File: src/rtl/io_pkg.sv
// Board-level constants shared by the input conditioning logic.
// The default debounce length is derived from the board clock and the debounce time.
package io_pkg;

  localparam int CLK_HZ                  = 100000000;
  localparam int DEBOUNCE_MS             = 10;
  localparam int DEBOUNCE_CYCLES_DEFAULT = (CLK_HZ / 1000) * DEBOUNCE_MS;
  localparam int BTN_CHANNELS            = 5;
  localparam int SW_CHANNELS             = 16;

  typedef struct packed {
    logic level;
    logic rise;
    logic fall;
  } ch_status_t;

endpackage

File: src/rtl/debounce_channel.sv
// Single-bit input conditioner: synchroniser, stability counter, stable level, edge pulses.
// The stable level only moves after DEBOUNCE_CYCLES consecutive qualified samples disagree with it.
module debounce_channel
  import io_pkg::*;
#(
  parameter int   SYNC_STAGES     = 2,
  parameter int   DEBOUNCE_CYCLES = DEBOUNCE_CYCLES_DEFAULT,
  parameter logic RESET_LEVEL     = 1'b0
) (
  input  logic clk,
  input  logic rst,
  input  logic sample_en,
  input  logic raw_in,
  output logic level_out,
  output logic rise_pulse,
  output logic fall_pulse
);

  localparam int                CNT_W    = $clog2(DEBOUNCE_CYCLES + 1);
  localparam logic [CNT_W-1:0] CNT_LAST = CNT_W'(DEBOUNCE_CYCLES - 1);

  if (SYNC_STAGES < 2 || SYNC_STAGES > 4) begin : g_bad_sync
    $error("debounce_channel: SYNC_STAGES must be in 2..4");
  end
  if (DEBOUNCE_CYCLES < 1) begin : g_bad_deb
    $error("debounce_channel: DEBOUNCE_CYCLES must be at least 1");
  end

  logic [SYNC_STAGES-1:0] sync_q, sync_d;
  logic [CNT_W-1:0]       cnt_q, cnt_d;
  logic                   stable_q, stable_d;
  logic                   rise_q, rise_d;
  logic                   fall_q, fall_d;
  logic                   synced;

  assign synced = sync_q[SYNC_STAGES-1];
  assign sync_d = {sync_q[SYNC_STAGES-2:0], raw_in};

  always_comb begin
    cnt_d    = cnt_q;
    stable_d = stable_q;
    rise_d   = 1'b0;
    fall_d   = 1'b0;
    // Any sample that agrees with the stable level cancels accumulated progress.
    if (synced == stable_q) begin
      cnt_d = '0;
    end else if (sample_en) begin
      if (cnt_q == CNT_LAST) begin
        stable_d = synced;
        cnt_d    = '0;
        rise_d   = synced;
        fall_d   = ~synced;
      end else begin
        cnt_d = cnt_q + CNT_W'(1);
      end
    end
  end

  always_ff @(posedge clk or negedge rst) begin
    if (!rst) begin
      sync_q   <= {SYNC_STAGES{RESET_LEVEL}};
      cnt_q    <= '0;
      stable_q <= RESET_LEVEL;
      rise_q   <= 1'b0;
      fall_q   <= 1'b0;
    end else begin
      sync_q   <= sync_d;
      cnt_q    <= cnt_d;
      stable_q <= stable_d;
      rise_q   <= rise_d;
      fall_q   <= fall_d;
    end
  end

  assign level_out  = stable_q;
  assign rise_pulse = rise_q;
  assign fall_pulse = fall_q;

endmodule

File: src/rtl/io_debouncer.sv
// Multi-channel input conditioner: one debounce_channel per pin plus a combined change flag.
// any_change is an OR of registered pulses, so no path from raw_in reaches an output.
module io_debouncer
  import io_pkg::*;
#(
  parameter int   CHANNELS        = BTN_CHANNELS,
  parameter int   SYNC_STAGES     = 2,
  parameter int   DEBOUNCE_CYCLES = DEBOUNCE_CYCLES_DEFAULT,
  parameter logic RESET_LEVEL     = 1'b0
) (
  input  logic                clk,
  input  logic                rst,
  input  logic                sample_en,
  input  logic [CHANNELS-1:0] raw_in,
  output logic [CHANNELS-1:0] level_out,
  output logic [CHANNELS-1:0] rise_pulse,
  output logic [CHANNELS-1:0] fall_pulse,
  output logic                any_change
);

  ch_status_t st [CHANNELS];

  for (genvar i = 0; i < CHANNELS; i++) begin : g_ch
    debounce_channel #(
      .SYNC_STAGES    (SYNC_STAGES),
      .DEBOUNCE_CYCLES(DEBOUNCE_CYCLES),
      .RESET_LEVEL    (RESET_LEVEL)
    ) u_ch (
      .clk       (clk),
      .rst       (rst),
      .sample_en (sample_en),
      .raw_in    (raw_in[i]),
      .level_out (st[i].level),
      .rise_pulse(st[i].rise),
      .fall_pulse(st[i].fall)
    );
    assign level_out[i]  = st[i].level;
    assign rise_pulse[i] = st[i].rise;
    assign fall_pulse[i] = st[i].fall;
  end

  assign any_change = |(rise_pulse | fall_pulse);

endmodule

File: config.mk
export PLATFORM = asap7
export DESIGN_NAME = io_debouncer
export DESIGN_NICKNAME = d
export VERILOG_FILES = /design/src/rtl/io_pkg.sv /design/src/rtl/debounce_channel.sv /design/src/rtl/io_debouncer.sv
export SDC_FILE = /design/constraint.sdc
export NUM_CORES = 1
export LEC_CHECK = 0
export BUFFER_PORTS_ARGS = -buffer_cell BUFx2_ASAP7_75t_R
export CAP_MARGIN = 20
export CELL_PAD_IN_SITES_DETAIL_PLACEMENT = 1
export CELL_PAD_IN_SITES_GLOBAL_PLACEMENT = 2
export CORE_ASPECT_RATIO = 0.6
export CORE_UTILIZATION = 30
export CORNER = BC
export DETAILED_ROUTE_END_ITERATION = 8
export PLACE_DENSITY_LB_ADDON = 0.1
export SLEW_MARGIN = 20
export SYNTH_ARGS = -nofsm -noshare
export SYNTH_HDL_FRONTEND = slang
export SYNTH_SLANG_ARGS = --single-unit
File: constraint.sdc
# times in ps, capacitances in fF
create_clock -name clk -period 200 [get_ports clk]
set_clock_uncertainty 5 [all_clocks]
set_input_delay 0 -clock clk [delete_from_list [all_inputs] [get_ports clk]]
set_output_delay 0 -clock clk [all_outputs]
set_load 5 [all_outputs]
==> out/results.ini, run 1 <==
[synthesis]
synth_area_um2 = 96.1
async_flop_share = 1.00
syn_inst = 626
yosysWarnings = 1
synth_area_per_cell_um2 = 0.154
synthFlopType = DFFASRHQNx1
ys_ff_latch = 125
synth_cell_types = 38
yosysSeqAreaShare = 0.493

[sta]
layout_min_cycle_time_ps = 208
finalSetupViolCount = 14
post-route-period-util = 1.04
fmax_ghz = 4.80
tightestPinTransition_ps = 88.1
relSlewSlack = 0.725
rsz0062_at_grt = true
hold_ws_ps = 4.53
hold_viol = 0
slew_violations = 0
setup_ws_ps = -8.28

[clock_tree]
htreeDepth = 4
path_clk_slew_ps = 9
clock-sinks = 125
cts_buffers = 17
cts-root-buf = BUFx8
cts_tree = done
clk_latency_ps = 59
clockBufferDepth = 2

[layout]
final_nets = 931
antenna_cells = 0
area_growth_pct = 31.1
drive_gt1_frac = 0.377
fill_cells = 1863

[pwr]
ir_drop_v = 0.00736
leakagePower_nw = 72.4
combPwrFrac = 0.074
power_frac_seq = 0.254
p_clk_frac = 0.672
switchingPower_mw = 0.578
power_density_nw_per_um2 = 17700
power.share.switching = 0.259
internal_power_mw = 1.65

[die]
die_w_um = 25.1
core_area_um2 = 318
ios = 24
die_height_um = 15.9
std_cell_rows = 51
dieArea_um2 = 398
initial_core_util = 0.303

[setup_path]
critPathMaxFanout = 7
crit_type = reg -> reg
crit_start = g_ch[2].u_ch.cnt_q[3]
cp-start-kind = register
cp_data_arrival_time_ps = 246
r2r-start = g_ch[2].u_ch.cnt_q[3]
required_ps = 238
endpoint_kind = register

[route]
via_count = 6842
dr.pass1.iters = 2
wire_per_inst_um = 2.05
antenna_left = 0
avgViaCountPerCell = 6.59
drc = 0
drt-initial-drc-count = 131
totalWireLength_um = 2130

[place]
place_congestion = 0.548
io_buffers = 23
dp_hpwl_um = 1540
pre_cts_ws_ps = -11.4

[grt]
first_global_vias = 6605
grt_pass1_wl_um = 3410
grt_busiest_layer = M2
use_m2 = 0.174
track_usage = 0.0676
overflow = 0
grtUsagem3 = 0.123
grtUsagem4 = 0.0195
grt_start_max_net_pins = 42

[run_status]
status = finished, violations left
violations = negative setup slack

[run]
maxCapViolations = 0

[hold_path]
holdCritPathClass = in -> async

==> cells in the final DEF (no fill, tap or decap), types with 6 or more instances in the layout <==
cell type	count
AOI21x1	7
BUFx3	115
NOR3x1	6
AND4x1	22
OR2x2	19
OR4x1	33
OR3x1	42
NOR2x1	22
BUFx12	7
BUFx16f	16
XNOR2x2	13
TIEHIx1	125
XOR2x2	32
AND5x1	7
AND3x1	55
BUFx2	62
AO21x1	9
DFFASRHQNx1	125
AND2x2	39
BUFx6f	6
OA21x2	12
NAND2x1	34
OAI21x1	21
INVx1	57
==> cells in the mapped netlist (4+ instances only) <==
library cell | number | area [um^2]
AND2x2 | 40 | 3.50
AND3x1 | 56 | 4.90
AND4x1 | 22 | 2.25
AND5x1 | 7 | 0.816
AO21x1 | 9 | 0.787
AOI211x1 | 4 | 0.700
AOI21x1 | 7 | 0.816
BUFx2 | 27 | 1.97
DFFASRHQNx1 | 125 | 47.4
INVx1 | 57 | 2.49
NAND2x1 | 34 | 2.97
NOR2x1 | 22 | 1.92
NOR3x1 | 7 | 1.12
OA211x2 | 4 | 0.467
OA21x2 | 12 | 1.22
OAI21x1 | 21 | 2.45
OR2x2 | 21 | 1.84
OR3x1 | 45 | 3.94
OR4x1 | 34 | 3.47
OR5x1 | 5 | 0.583
XNOR2x2 | 13 | 2.08
XOR2x2 | 32 | 5.13
==> sequential cells by signal, summed over array words and instances (netlist names) <==
| name | count |
|---|---|
| g_ch.u_ch.cnt_q | 100 |
| g_ch.u_ch.sync_q | 10 |
| g_ch.u_ch.fall_pulse | 5 |
| g_ch.u_ch.level_out | 5 |
| g_ch.u_ch.rise_pulse | 5 |
==> routing by layer <==
layer	vias up	routed length [um]
M1	2619	-
M2	3990	1040
M3	196	951
M4	37	102
M5	0	35
M6	0	0
M7	-	0
==> per-stage QoR <==
stage                     cells  power [mW]   util  area, um^2  setup TNS, ps
after CTS                  1025        2.25  0.393         125          -75.4
after global routing       1038        2.29  0.397         126           -154
after floorplan             750       0.667      -         102           -186
after detailed placement    949       0.721  0.357         113          -64.0
after global placement      949       0.719  0.357         113          -37.1
final                      1038        2.23  0.397         126          -63.9
==> final cells by class <==
type | count | area, um^2 | share of cell area
flip-flops and latches | 125 | 47.4 | 0.376
well taps | 102 | 2.97 | 0.0236
tie cells | 125 | 5.47 | 0.0434
clock buffers | 26 | 7.09 | 0.0562
multi-input cells | 416 | 44.8 | 0.355
clock inverters | 6 | 0.496 | 0.00393
inverters | 57 | 2.49 | 0.0198
repair buffers | 181 | 15.3 | 0.122
==> repair_timing <==
action	4_1_cts	5_1_grt
pin swaps	21	20
gates cloned	1	0
endpoints found under the hold margin	142	0
hold buffers	38	0
setup buffers	5	13
resized for setup	5	5
setup endpoints to repair	28	43
==> power groups by stage <==
| stage | clock [mW] | sequential [mW] | combinational [mW] |
|---|---|---|---|
| 2_1_floorplan | 0 | 0.582 | 0.0849 |
| 3_3_place_gp | 0 | 0.577 | 0.142 |
| 3_5_place_dp | 0 | 0.577 | 0.143 |
| 4_1_cts | 1.52 | 0.567 | 0.160 |
| 5_1_grt | 1.55 | 0.566 | 0.175 |
| 6_report | 1.50 | 0.566 | 0.164 |
==> logic make-up (layout without fill, tap and decap cells) <==
kind of cell / after synthesis / count (layout) / synth area share
xor+xnor: 48 / 48 / 0.0806
simple gates: 302 / 303 / 0.297
other cells: 1 / 125 / 0.000455
compound gates: 65 / 65 / 0.0818
flops: 125 / 125 / 0.493
buf+inv: 85 / 270 / 0.0473
==> worst max-delay path: stages (launching register included) <==
cell and delay, ps:
DFFASRHQNx1 42, OR4x1 31, OR4x2 41, OR4x1 33
XOR2x2 25, AND2x2 14
==> worst paths after layout <==
path	endpoint	slack (ps)	cells past startpoint
max	g_ch[2].u_ch.cnt_q[19]	-8	5
min	g_ch[3].u_ch.cnt_q[7]	5	6
max reg2reg	g_ch[2].u_ch.cnt_q[19]	-8	5
min reg2reg	g_ch[1].u_ch.sync_q[1]	27	1
max in group asynchronous	g_ch[1].u_ch.cnt_q[15]	107	7
min in group clk	g_ch[4].u_ch.sync_q[0]	6	7
Power figures use the tool's default switching activity.
==> inputs of run 2 (changes only) <==
--- a/config.mk
+++ b/config.mk
@@ -5,7 +5,6 @@
 export SDC_FILE = /design/constraint.sdc
 export NUM_CORES = 1
 export LEC_CHECK = 0
-export BUFFER_PORTS_ARGS = -buffer_cell BUFx2_ASAP7_75t_R
 export CAP_MARGIN = 20
 export CELL_PAD_IN_SITES_DETAIL_PLACEMENT = 1
 export CELL_PAD_IN_SITES_GLOBAL_PLACEMENT = 2
@@ -13,6 +12,7 @@
 export CORE_UTILIZATION = 30
 export CORNER = BC
 export DETAILED_ROUTE_END_ITERATION = 8
+export DONT_BUFFER_PORTS = 1
 export PLACE_DENSITY_LB_ADDON = 0.1
 export SLEW_MARGIN = 20
 export SYNTH_ARGS = -nofsm -noshare
==> run 2 against run 1 <==
The run ends with negative hold slack, negative setup slack unresolved. Critical path type unchanged. Hold slack got worse by 4.5 ps. Sequential share of layout area barely moved. Power fell by 0.32%. Sequential power barely moved. Register-to-register slack barely moved. Final area barely moved. Critical path depth did not move. Worst setup slack improved by 0.11 ps. Utilization barely moved. Critical endpoint is now g_ch[0].u_ch.cnt_q[12]. Clock power barely moved. Flip-flop and latch count did not move. Global-route usage rose by 0.073 points.
==> out/results.ini, run 2 (synthesis gave the netlist of run 1 again) <==
[setup_path]
r2r_slack_ps = -8  ; about the same
critPathMaxFanout = 7  ; unchanged
slowest_stage = OR5x2
cp_data_arrival_time_ps = 247  ; about the same
endpoint_kind = register
required_ps = 239  ; about the same
crit_family = simple AND/OR/NAND/NOR gates
r2r_cells = 5  ; unchanged
crit_type = reg -> reg
path_cells = OR5x2 -> AO21x2 -> OR3x4 -> XOR2x2 -> AND2x2
r2r_end = g_ch[0].u_ch.cnt_q[12]
cp_slowest_stage_delay_ps = 44  ; +2 ps
cp_num_buf_inv = 0  ; unchanged
r2r-start = g_ch[0].u_ch.cnt_q[0]
cp-start-kind = register
cp_num_cells = 5  ; unchanged

[pwr]
switchingPower_mw = 0.553  ; -4.2%
p_clk_frac = 0.669  ; -0.003
ir_drop_v = 0.00718  ; -2.5%
power.share.switching = 0.249  ; -0.0101
power_density_nw_per_um2 = 17600  ; -0.36%
internal_power_mw = 1.67  ; +1.0%
power_frac_seq = 0.255  ; about the same
combPwrFrac = 0.076  ; +0.002
leakagePower_nw = 73.0  ; +0.87%

[sta]
finalSetupTns_ps = -28.0  ; +36.0 ps
relSlewSlack = 0.0921  ; -0.633
hold_ws_ps = -0.0189  ; -4.55 ps
slew_violations = 0  ; unchanged
tightestPinTransition_ps = 291  ; +202 ps
layout_min_cycle_time_ps = 208  ; -0.115 ps
finalSetupViolCount = 7  ; -7
hold_viol = 1  ; +1
post-route-period-util = 1.04  ; about the same
rsz0062_at_grt = true
fmax_ghz = 4.80  ; about the same
setup_ws_ps = -8.17  ; +0.115 ps

[layout]
drive_gt1_frac = 0.378  ; +0.00121
antenna_cells = 0  ; unchanged
fin_area_um2 = 126  ; about the same
regMostFlops = g_ch.u_ch.cnt_q
final_cell_mix = DFFASRHQNx1, TIEHIx1, BUFx3, INVx1, AND3x1
final_util = 0.397  ; about the same
layoutNonFillerInstCount = 1035  ; -0.29%
largest_reg_flops = 100  ; unchanged
area_growth_pct = 31.2  ; about the same
final_nets = 929  ; -0.21%
reg_top3 = g_ch.u_ch.cnt_q (100), g_ch.u_ch.sync_q (10)

[clock_tree]
cts_buffers = 17  ; unchanged
clk_latency_ps = 60  ; about the same
clockBufferDepth = 2  ; unchanged
htreeDepth = 4  ; unchanged
clock-sinks = 125  ; unchanged
cts_tree = done
cts-root-buf = BUFx8
path_clk_slew_ps = 9  ; about the same

[route]
totalWireLength_um = 2160  ; +1.4%
wire_per_inst_um = 2.09  ; +1.7%
avgViaCountPerCell = 6.69  ; +1.4%
drt-initial-drc-count = 151  ; +15%
antenna_left = 0  ; unchanged
drc = 0  ; unchanged
via_count = 6920  ; +1.1%
dr.pass1.iters = 3  ; +1

[grt]
grtUsagem3 = 0.121  ; -0.00178
first_global_vias = 6474  ; -2.0%
overflow = 0  ; unchanged
use_m2 = 0.175  ; +0.000962
grtUsagem4 = 0.0247  ; +0.00520
track_usage = 0.0683  ; +0.000730
grt_pass1_wl_um = 3410  ; about the same
grt_busiest_layer = M2
grt_start_max_net_pins = 126  ; +200%

[die]
initial_core_util = 0.303  ; unchanged
die_height_um = 15.9  ; unchanged
dieArea_um2 = 398  ; unchanged
ios = 24  ; unchanged
std_cell_rows = 51  ; unchanged
die_w_um = 25.1  ; unchanged
core_area_um2 = 318  ; unchanged

[place]
io_buffers = 0  ; -100%
placed_cell_area_um2 = 112  ; -1.6%
place_congestion = 0.556  ; +1.3%
dp_hpwl_um = 1450  ; -5.3%
placedCellCount = 924  ; -2.6%

[run_status]
violations = negative hold slack, negative setup slack
status = finished, violations left

[hold_path]
holdCritPathClass = in -> async

[run]
maxCapViolations = 0  ; unchanged

## run 2: changes by cell type in the layout (fill, tap and decap cells not counted), moves of 2 or more
cell	previous run	this run
BUFx2	62	53
BUFx3	115	123
BUFx8	1	5
INVx3	3	1
## run 2: worst max path at each step
stage | start | end | slack, ps
global placement | g_ch[3].u_ch.cnt_q[1] | g_ch[3].u_ch.cnt_q[13] | -9
CTS | g_ch[0].u_ch.cnt_q[1] | g_ch[0].u_ch.cnt_q[12] | -8
global route | g_ch[0].u_ch.cnt_q[0] | g_ch[0].u_ch.cnt_q[12] | -13
floorplan | g_ch[0].u_ch.cnt_q[5] | g_ch[0].u_ch.cnt_q[13] | -17
detailed placement | g_ch[3].u_ch.cnt_q[1] | g_ch[3].u_ch.cnt_q[13] | -12
finish | g_ch[0].u_ch.cnt_q[0] | g_ch[0].u_ch.cnt_q[12] | -8
## run 2: layout make-up
type,count,area (um^2)
well taps,102,2.97
fillers,1869,191
flip-flops and latches,125,47.4
repair buffers,179,15.4
tie cells,125,5.47
clock buffers,29,7.35
multi-input cells,416,44.8
inverters,57,2.51
clock inverters,2,0.160
## run 2: metrics by stage
step	setup slack, ps	total power [mW]	hold slack, ps
global placement	-8.62	0.691	-14.9
finish	-8.17	2.22	-0.0189
global route	-12.7	2.29	3.72
floorplan	-16.6	0.667	-21.9
detailed placement	-12.4	0.692	-14.9
CTS	-7.79	2.24	1.07
## run 2: worst min-delay path: stages
cell   delay (ps)
BUFx2          10
BUFx2          11
BUFx2          11
BUFx2          12
BUFx8          15
BUFx8          25
## run 2: power by group through the flow
stage,Combinational [mW],Clock [mW],Sequential (mW)
floorplan,0.0849,0,0.582
global placement,0.114,0,0.578
finish,0.168,1.48,0.567
CTS,0.166,1.51,0.567
detailed placement,0.115,0,0.578
global route,0.179,1.54,0.567
## run 2: repair_timing
item,4_1_cts,5_1_grt
hold buffers,51,1
setup endpoints to repair,38,48
pin swaps,18,30
gates cloned,1,0
setup buffers,8,20
endpoints found under the hold margin,193,17
## run 2: per-layer routing
layer	part of all wire	wire length [um]
M3	0.45	968
M7	0	0
M4	0.058	125
M6	0	0
M2	0.48	1030
M5	0.015	33
==> inputs of run 3 (changes only) <==
--- a/config.mk
+++ b/config.mk
@@ -11,10 +11,14 @@
 export CORE_ASPECT_RATIO = 0.6
 export CORE_UTILIZATION = 30
 export CORNER = BC
+export CTS_CLUSTER_SIZE = 8
 export DETAILED_ROUTE_END_ITERATION = 8
 export DONT_BUFFER_PORTS = 1
 export PLACE_DENSITY_LB_ADDON = 0.1
+export REMOVE_ABC_BUFFERS = 1
 export SLEW_MARGIN = 20
 export SYNTH_ARGS = -nofsm -noshare
 export SYNTH_HDL_FRONTEND = slang
+export SYNTH_HIERARCHICAL = 1
+export SYNTH_MINIMUM_KEEP_SIZE = 0
 export SYNTH_SLANG_ARGS = --single-unit
==> run 3 against run 2 <==
The run ends with negative hold slack, max-slew violations, negative setup slack unresolved. Routed wire length rose by 14%. Combinational power decreased by 9.5%. Cell count is 7.3% higher. Global-route usage grew 0.51 points. Via count up 10%. Sequential power down 2%. Non-clock buffer count up 13. Largest cell class is now multi-input combinational cells.
==> out/results.ini, run 3 <==
[clock_tree]
cts_buffers = 17  ; unchanged
clockBufferDepth = 2  ; unchanged
clk_latency_ps = 61  ; +2 ps
cts_tree = done
path_clk_slew_ps = 10  ; about the same
cts-root-buf = BUFx8
clock-sinks = 125  ; unchanged
htreeDepth = 4  ; unchanged

[setup_path]
endpoint_kind = register
r2r-start = g_ch[4].u_ch/cnt_q[5]
r2r_slack_ps = -8  ; about the same
cp_data_arrival_time_ps = 246  ; about the same
crit_type = reg -> reg
r2r_cells = 5  ; unchanged
cp_slowest_stage_delay_ps = 42  ; -2 ps
cp_num_buf_inv = 0  ; unchanged
cp-start-kind = register
slowest_stage = DFFASRHQNx1
critPathMaxFanout = 3  ; -4
cpMostUsedCell = OR4x1
crit_start = g_ch[4].u_ch/cnt_q[5]
r2r_end = g_ch[4].u_ch/cnt_q[15]
crit_family = simple AND/OR/NAND/NOR gates
path_cells = OR4x1 -> OR4x1 -> OR5x1 -> XOR2x2 -> AND2x2
required_ps = 238  ; about the same

[die]
ios = 24  ; unchanged
die_w_um = 25.7  ; +2.4%
die_height_um = 16.2  ; +2.3%
core_area_um2 = 332  ; +4.6%
initial_core_util = 0.305  ; +0.00187
dieArea_um2 = 417  ; +4.7%
std_cell_rows = 52  ; +2.0%

[place]
pre_cts_ws_ps = -11.7  ; +0.714 ps
placedCellCount = 1000  ; +8.2%
place_congestion = 0.560  ; +0.72%
dp_hpwl_um = 1760  ; +21%
placed_cell_area_um2 = 117  ; +4.7%
io_buffers = 0  ; unchanged

[layout]
final_nets = 1002  ; +7.9%
regMostFlops = g_ch.u_ch/cnt_q
area_growth_pct = 29.7
reg_top3 = g_ch.u_ch/cnt_q (100), g_ch.u_ch/sync_q (10)
drive_gt1_frac = 0.380  ; +0.00199
final_common_cell = BUFx3
final_cell_mix = BUFx3, DFFASRHQNx1, TIEHIx1, INVx1, AND2x2
fill_cells = 1939  ; +3.7%
ff_latch_area_um2 = 47.4  ; unchanged
antenna_cells = 0  ; unchanged
fin_area_um2 = 131  ; +4.1%
largest_reg_flops = 100  ; unchanged
layoutNonFillerInstCount = 1111  ; +7.3%
multi_input_area_um2 = 47.9  ; +6.9%

[run]
maxCapViolations = 0  ; unchanged

[grt]
grt_pass1_wl_um = 3860  ; +13%
grt_start_max_net_pins = 126  ; unchanged
track_usage = 0.0735  ; +0.00514
first_global_vias = 7149  ; +10%
overflow = 0  ; unchanged

[pwr]
leakagePower_nw = 79.5  ; +8.9%
ir_drop_v = 0.00788  ; +9.8%
power_density_nw_per_um2 = 16200  ; -7.8%

[sta]
rsz0062_at_grt = true
setup_ws_ps = -7.89  ; +0.275 ps
post-route-period-util = 1.04  ; -0.00138
layout_min_cycle_time_ps = 208  ; -0.275 ps
relSlewSlack = -0.0637  ; -0.156
slew_violations = 65  ; +65
tightestPinTransition_ps = 340  ; +49.9 ps
hold_ws_ps = -3.85  ; -3.83 ps
hold_viol = 12  ; +11
fmax_ghz = 4.81  ; +0.13%
finalSetupViolCount = 22  ; +15

[route]
antenna_left = 0  ; unchanged
via_count = 7622  ; +10%
dr.pass1.iters = 3  ; unchanged
drc = 0  ; unchanged
wl_m3_um = 1100  ; +14%
route.m4.wl_um = 129  ; +3.2%
m2Wirelength_um = 1200  ; +16%
avgViaCountPerCell = 6.86  ; +2.6%
totalWireLength_um = 2460  ; +14%
wire_per_inst_um = 2.22  ; +6.4%
drt-initial-drc-count = 168  ; +11%

[synthesis]
synthFlopType = DFFASRHQNx1
synth_top_cell_by_area = DFFASRHQNx1
synthTopCellsByArea = DFFASRHQNx1, AND2x2, AND3x1
yosysSeqAreaShare = 0.469  ; -0.0245
synth_cell_types = 29  ; -24%
yosysWarnings = 37  ; +36
ys_ff_latch = 125  ; unchanged
async_flop_share = 1.00  ; unchanged
netlist.area_leader.share = 0.469  ; -0.0245
synth_area_um2 = 101  ; +5.2%
synth_common_cells = DFFASRHQNx1, INVx1, AND2x2
synth.most_common_cell = DFFASRHQNx1
synth_area_per_cell_um2 = 0.147  ; -4.2%
syn_inst = 688  ; +9.9%

[run_status]
violations = negative hold slack, max-slew violations, negative setup slack
status = finished, violations left

[hold_path]
holdCritPathClass = in -> async

==> run 3: changes by cell type after synthesis, moves of 12 or more <==
| cell | change |
|---|---|
| OR5x1 | +15 |
| AND4x1 | -12 |
| INVx1 | +18 |
| BUFx2 | -17 |
| AO21x1 | +16 |
| AND2x2 | +20 |
==> run 3: worst max path at each step <==
stage	to	slack [ps]	cells after the start
3_3_place_gp	g_ch[1].u_ch/cnt_q[15]	-10	5
6_report	g_ch[4].u_ch/cnt_q[15]	-8	5
5_1_grt	g_ch[4].u_ch/cnt_q[14]	-13	6
4_1_cts	g_ch[1].u_ch/cnt_q[13]	-10	6
2_1_floorplan	g_ch[0].u_ch/cnt_q[15]	-37	5
3_5_place_dp	g_ch[1].u_ch/cnt_q[15]	-12	5
==> run 3: logic make-up (layout without fill, tap and decap cells) <==
kind of cell           Yosys count  count (layout)  synth area share
XOR/XNOR                        40              40            0.0649
AO/OA/AOI/OAI                   70              70            0.0764
buffers and inverters          100             299            0.0584
flip-flops                     125             125             0.469
other                            5             125           0.00216
AND/OR/NAND/NOR                348             348             0.330
==> run 3: timing repair <==
| action | CTS | global route |
|---|---|---|
| hold buffers | 54 | 1 |
| endpoints found under the setup margin | 35 | 52 |
| pin swaps | 40 | 37 |
| setup buffers | 4 | 22 |
| endpoints found under the hold margin | 213 | 1 |
==> run 3: through the flow <==
step	setup TNS, ps	util	hold slack [ps]	total power, mW
3_5_place_dp	-101	0.352	-14.9	0.672
2_1_floorplan	-465	-	-21.9	0.641
3_3_place_gp	-67.5	0.352	-14.9	0.671
4_1_cts	-120	0.388	2.55	2.15
5_1_grt	-216	0.395	4.06	2.20
6_report	-87.6	0.395	-3.85	2.13
==> run 3: worst register-to-register path, stage delays in order, from the launching register on <==
cell,delay (ps)
DFFASRHQNx1,42
OR4x1,36
OR4x1,33
OR5x1,38
XOR2x2,26
AND2x2,14
==> run 3: per-layer routing <==
metal / track usage / share of wire / up-vias
M1: - / - / 2854
M2: 0.196 / 0.49 / 4483
M3: 0.130 / 0.45 / 251
M4: 0.0218 / 0.052 / 34
M5: 0.0134 / 0.014 / 0
M6: 0 / 0 / 0
M7: 0 / 0 / -
==> run 3: layout make-up <==
cell class	instances	area share
tap	104	0.0231
clock buffer	24	0.0500
sequential	125	0.361
multi-input combinational	458	0.365
timing repair buffer	192	0.129
clock inverter	8	0.00478
tie	125	0.0417
inverter	75	0.0255
==> run 3: report_power, final <==
part,switching [mW],internal (mW)
Sequential,0.00632,0.550
Clock,0.470,0.951
Combinational,0.0972,0.0549
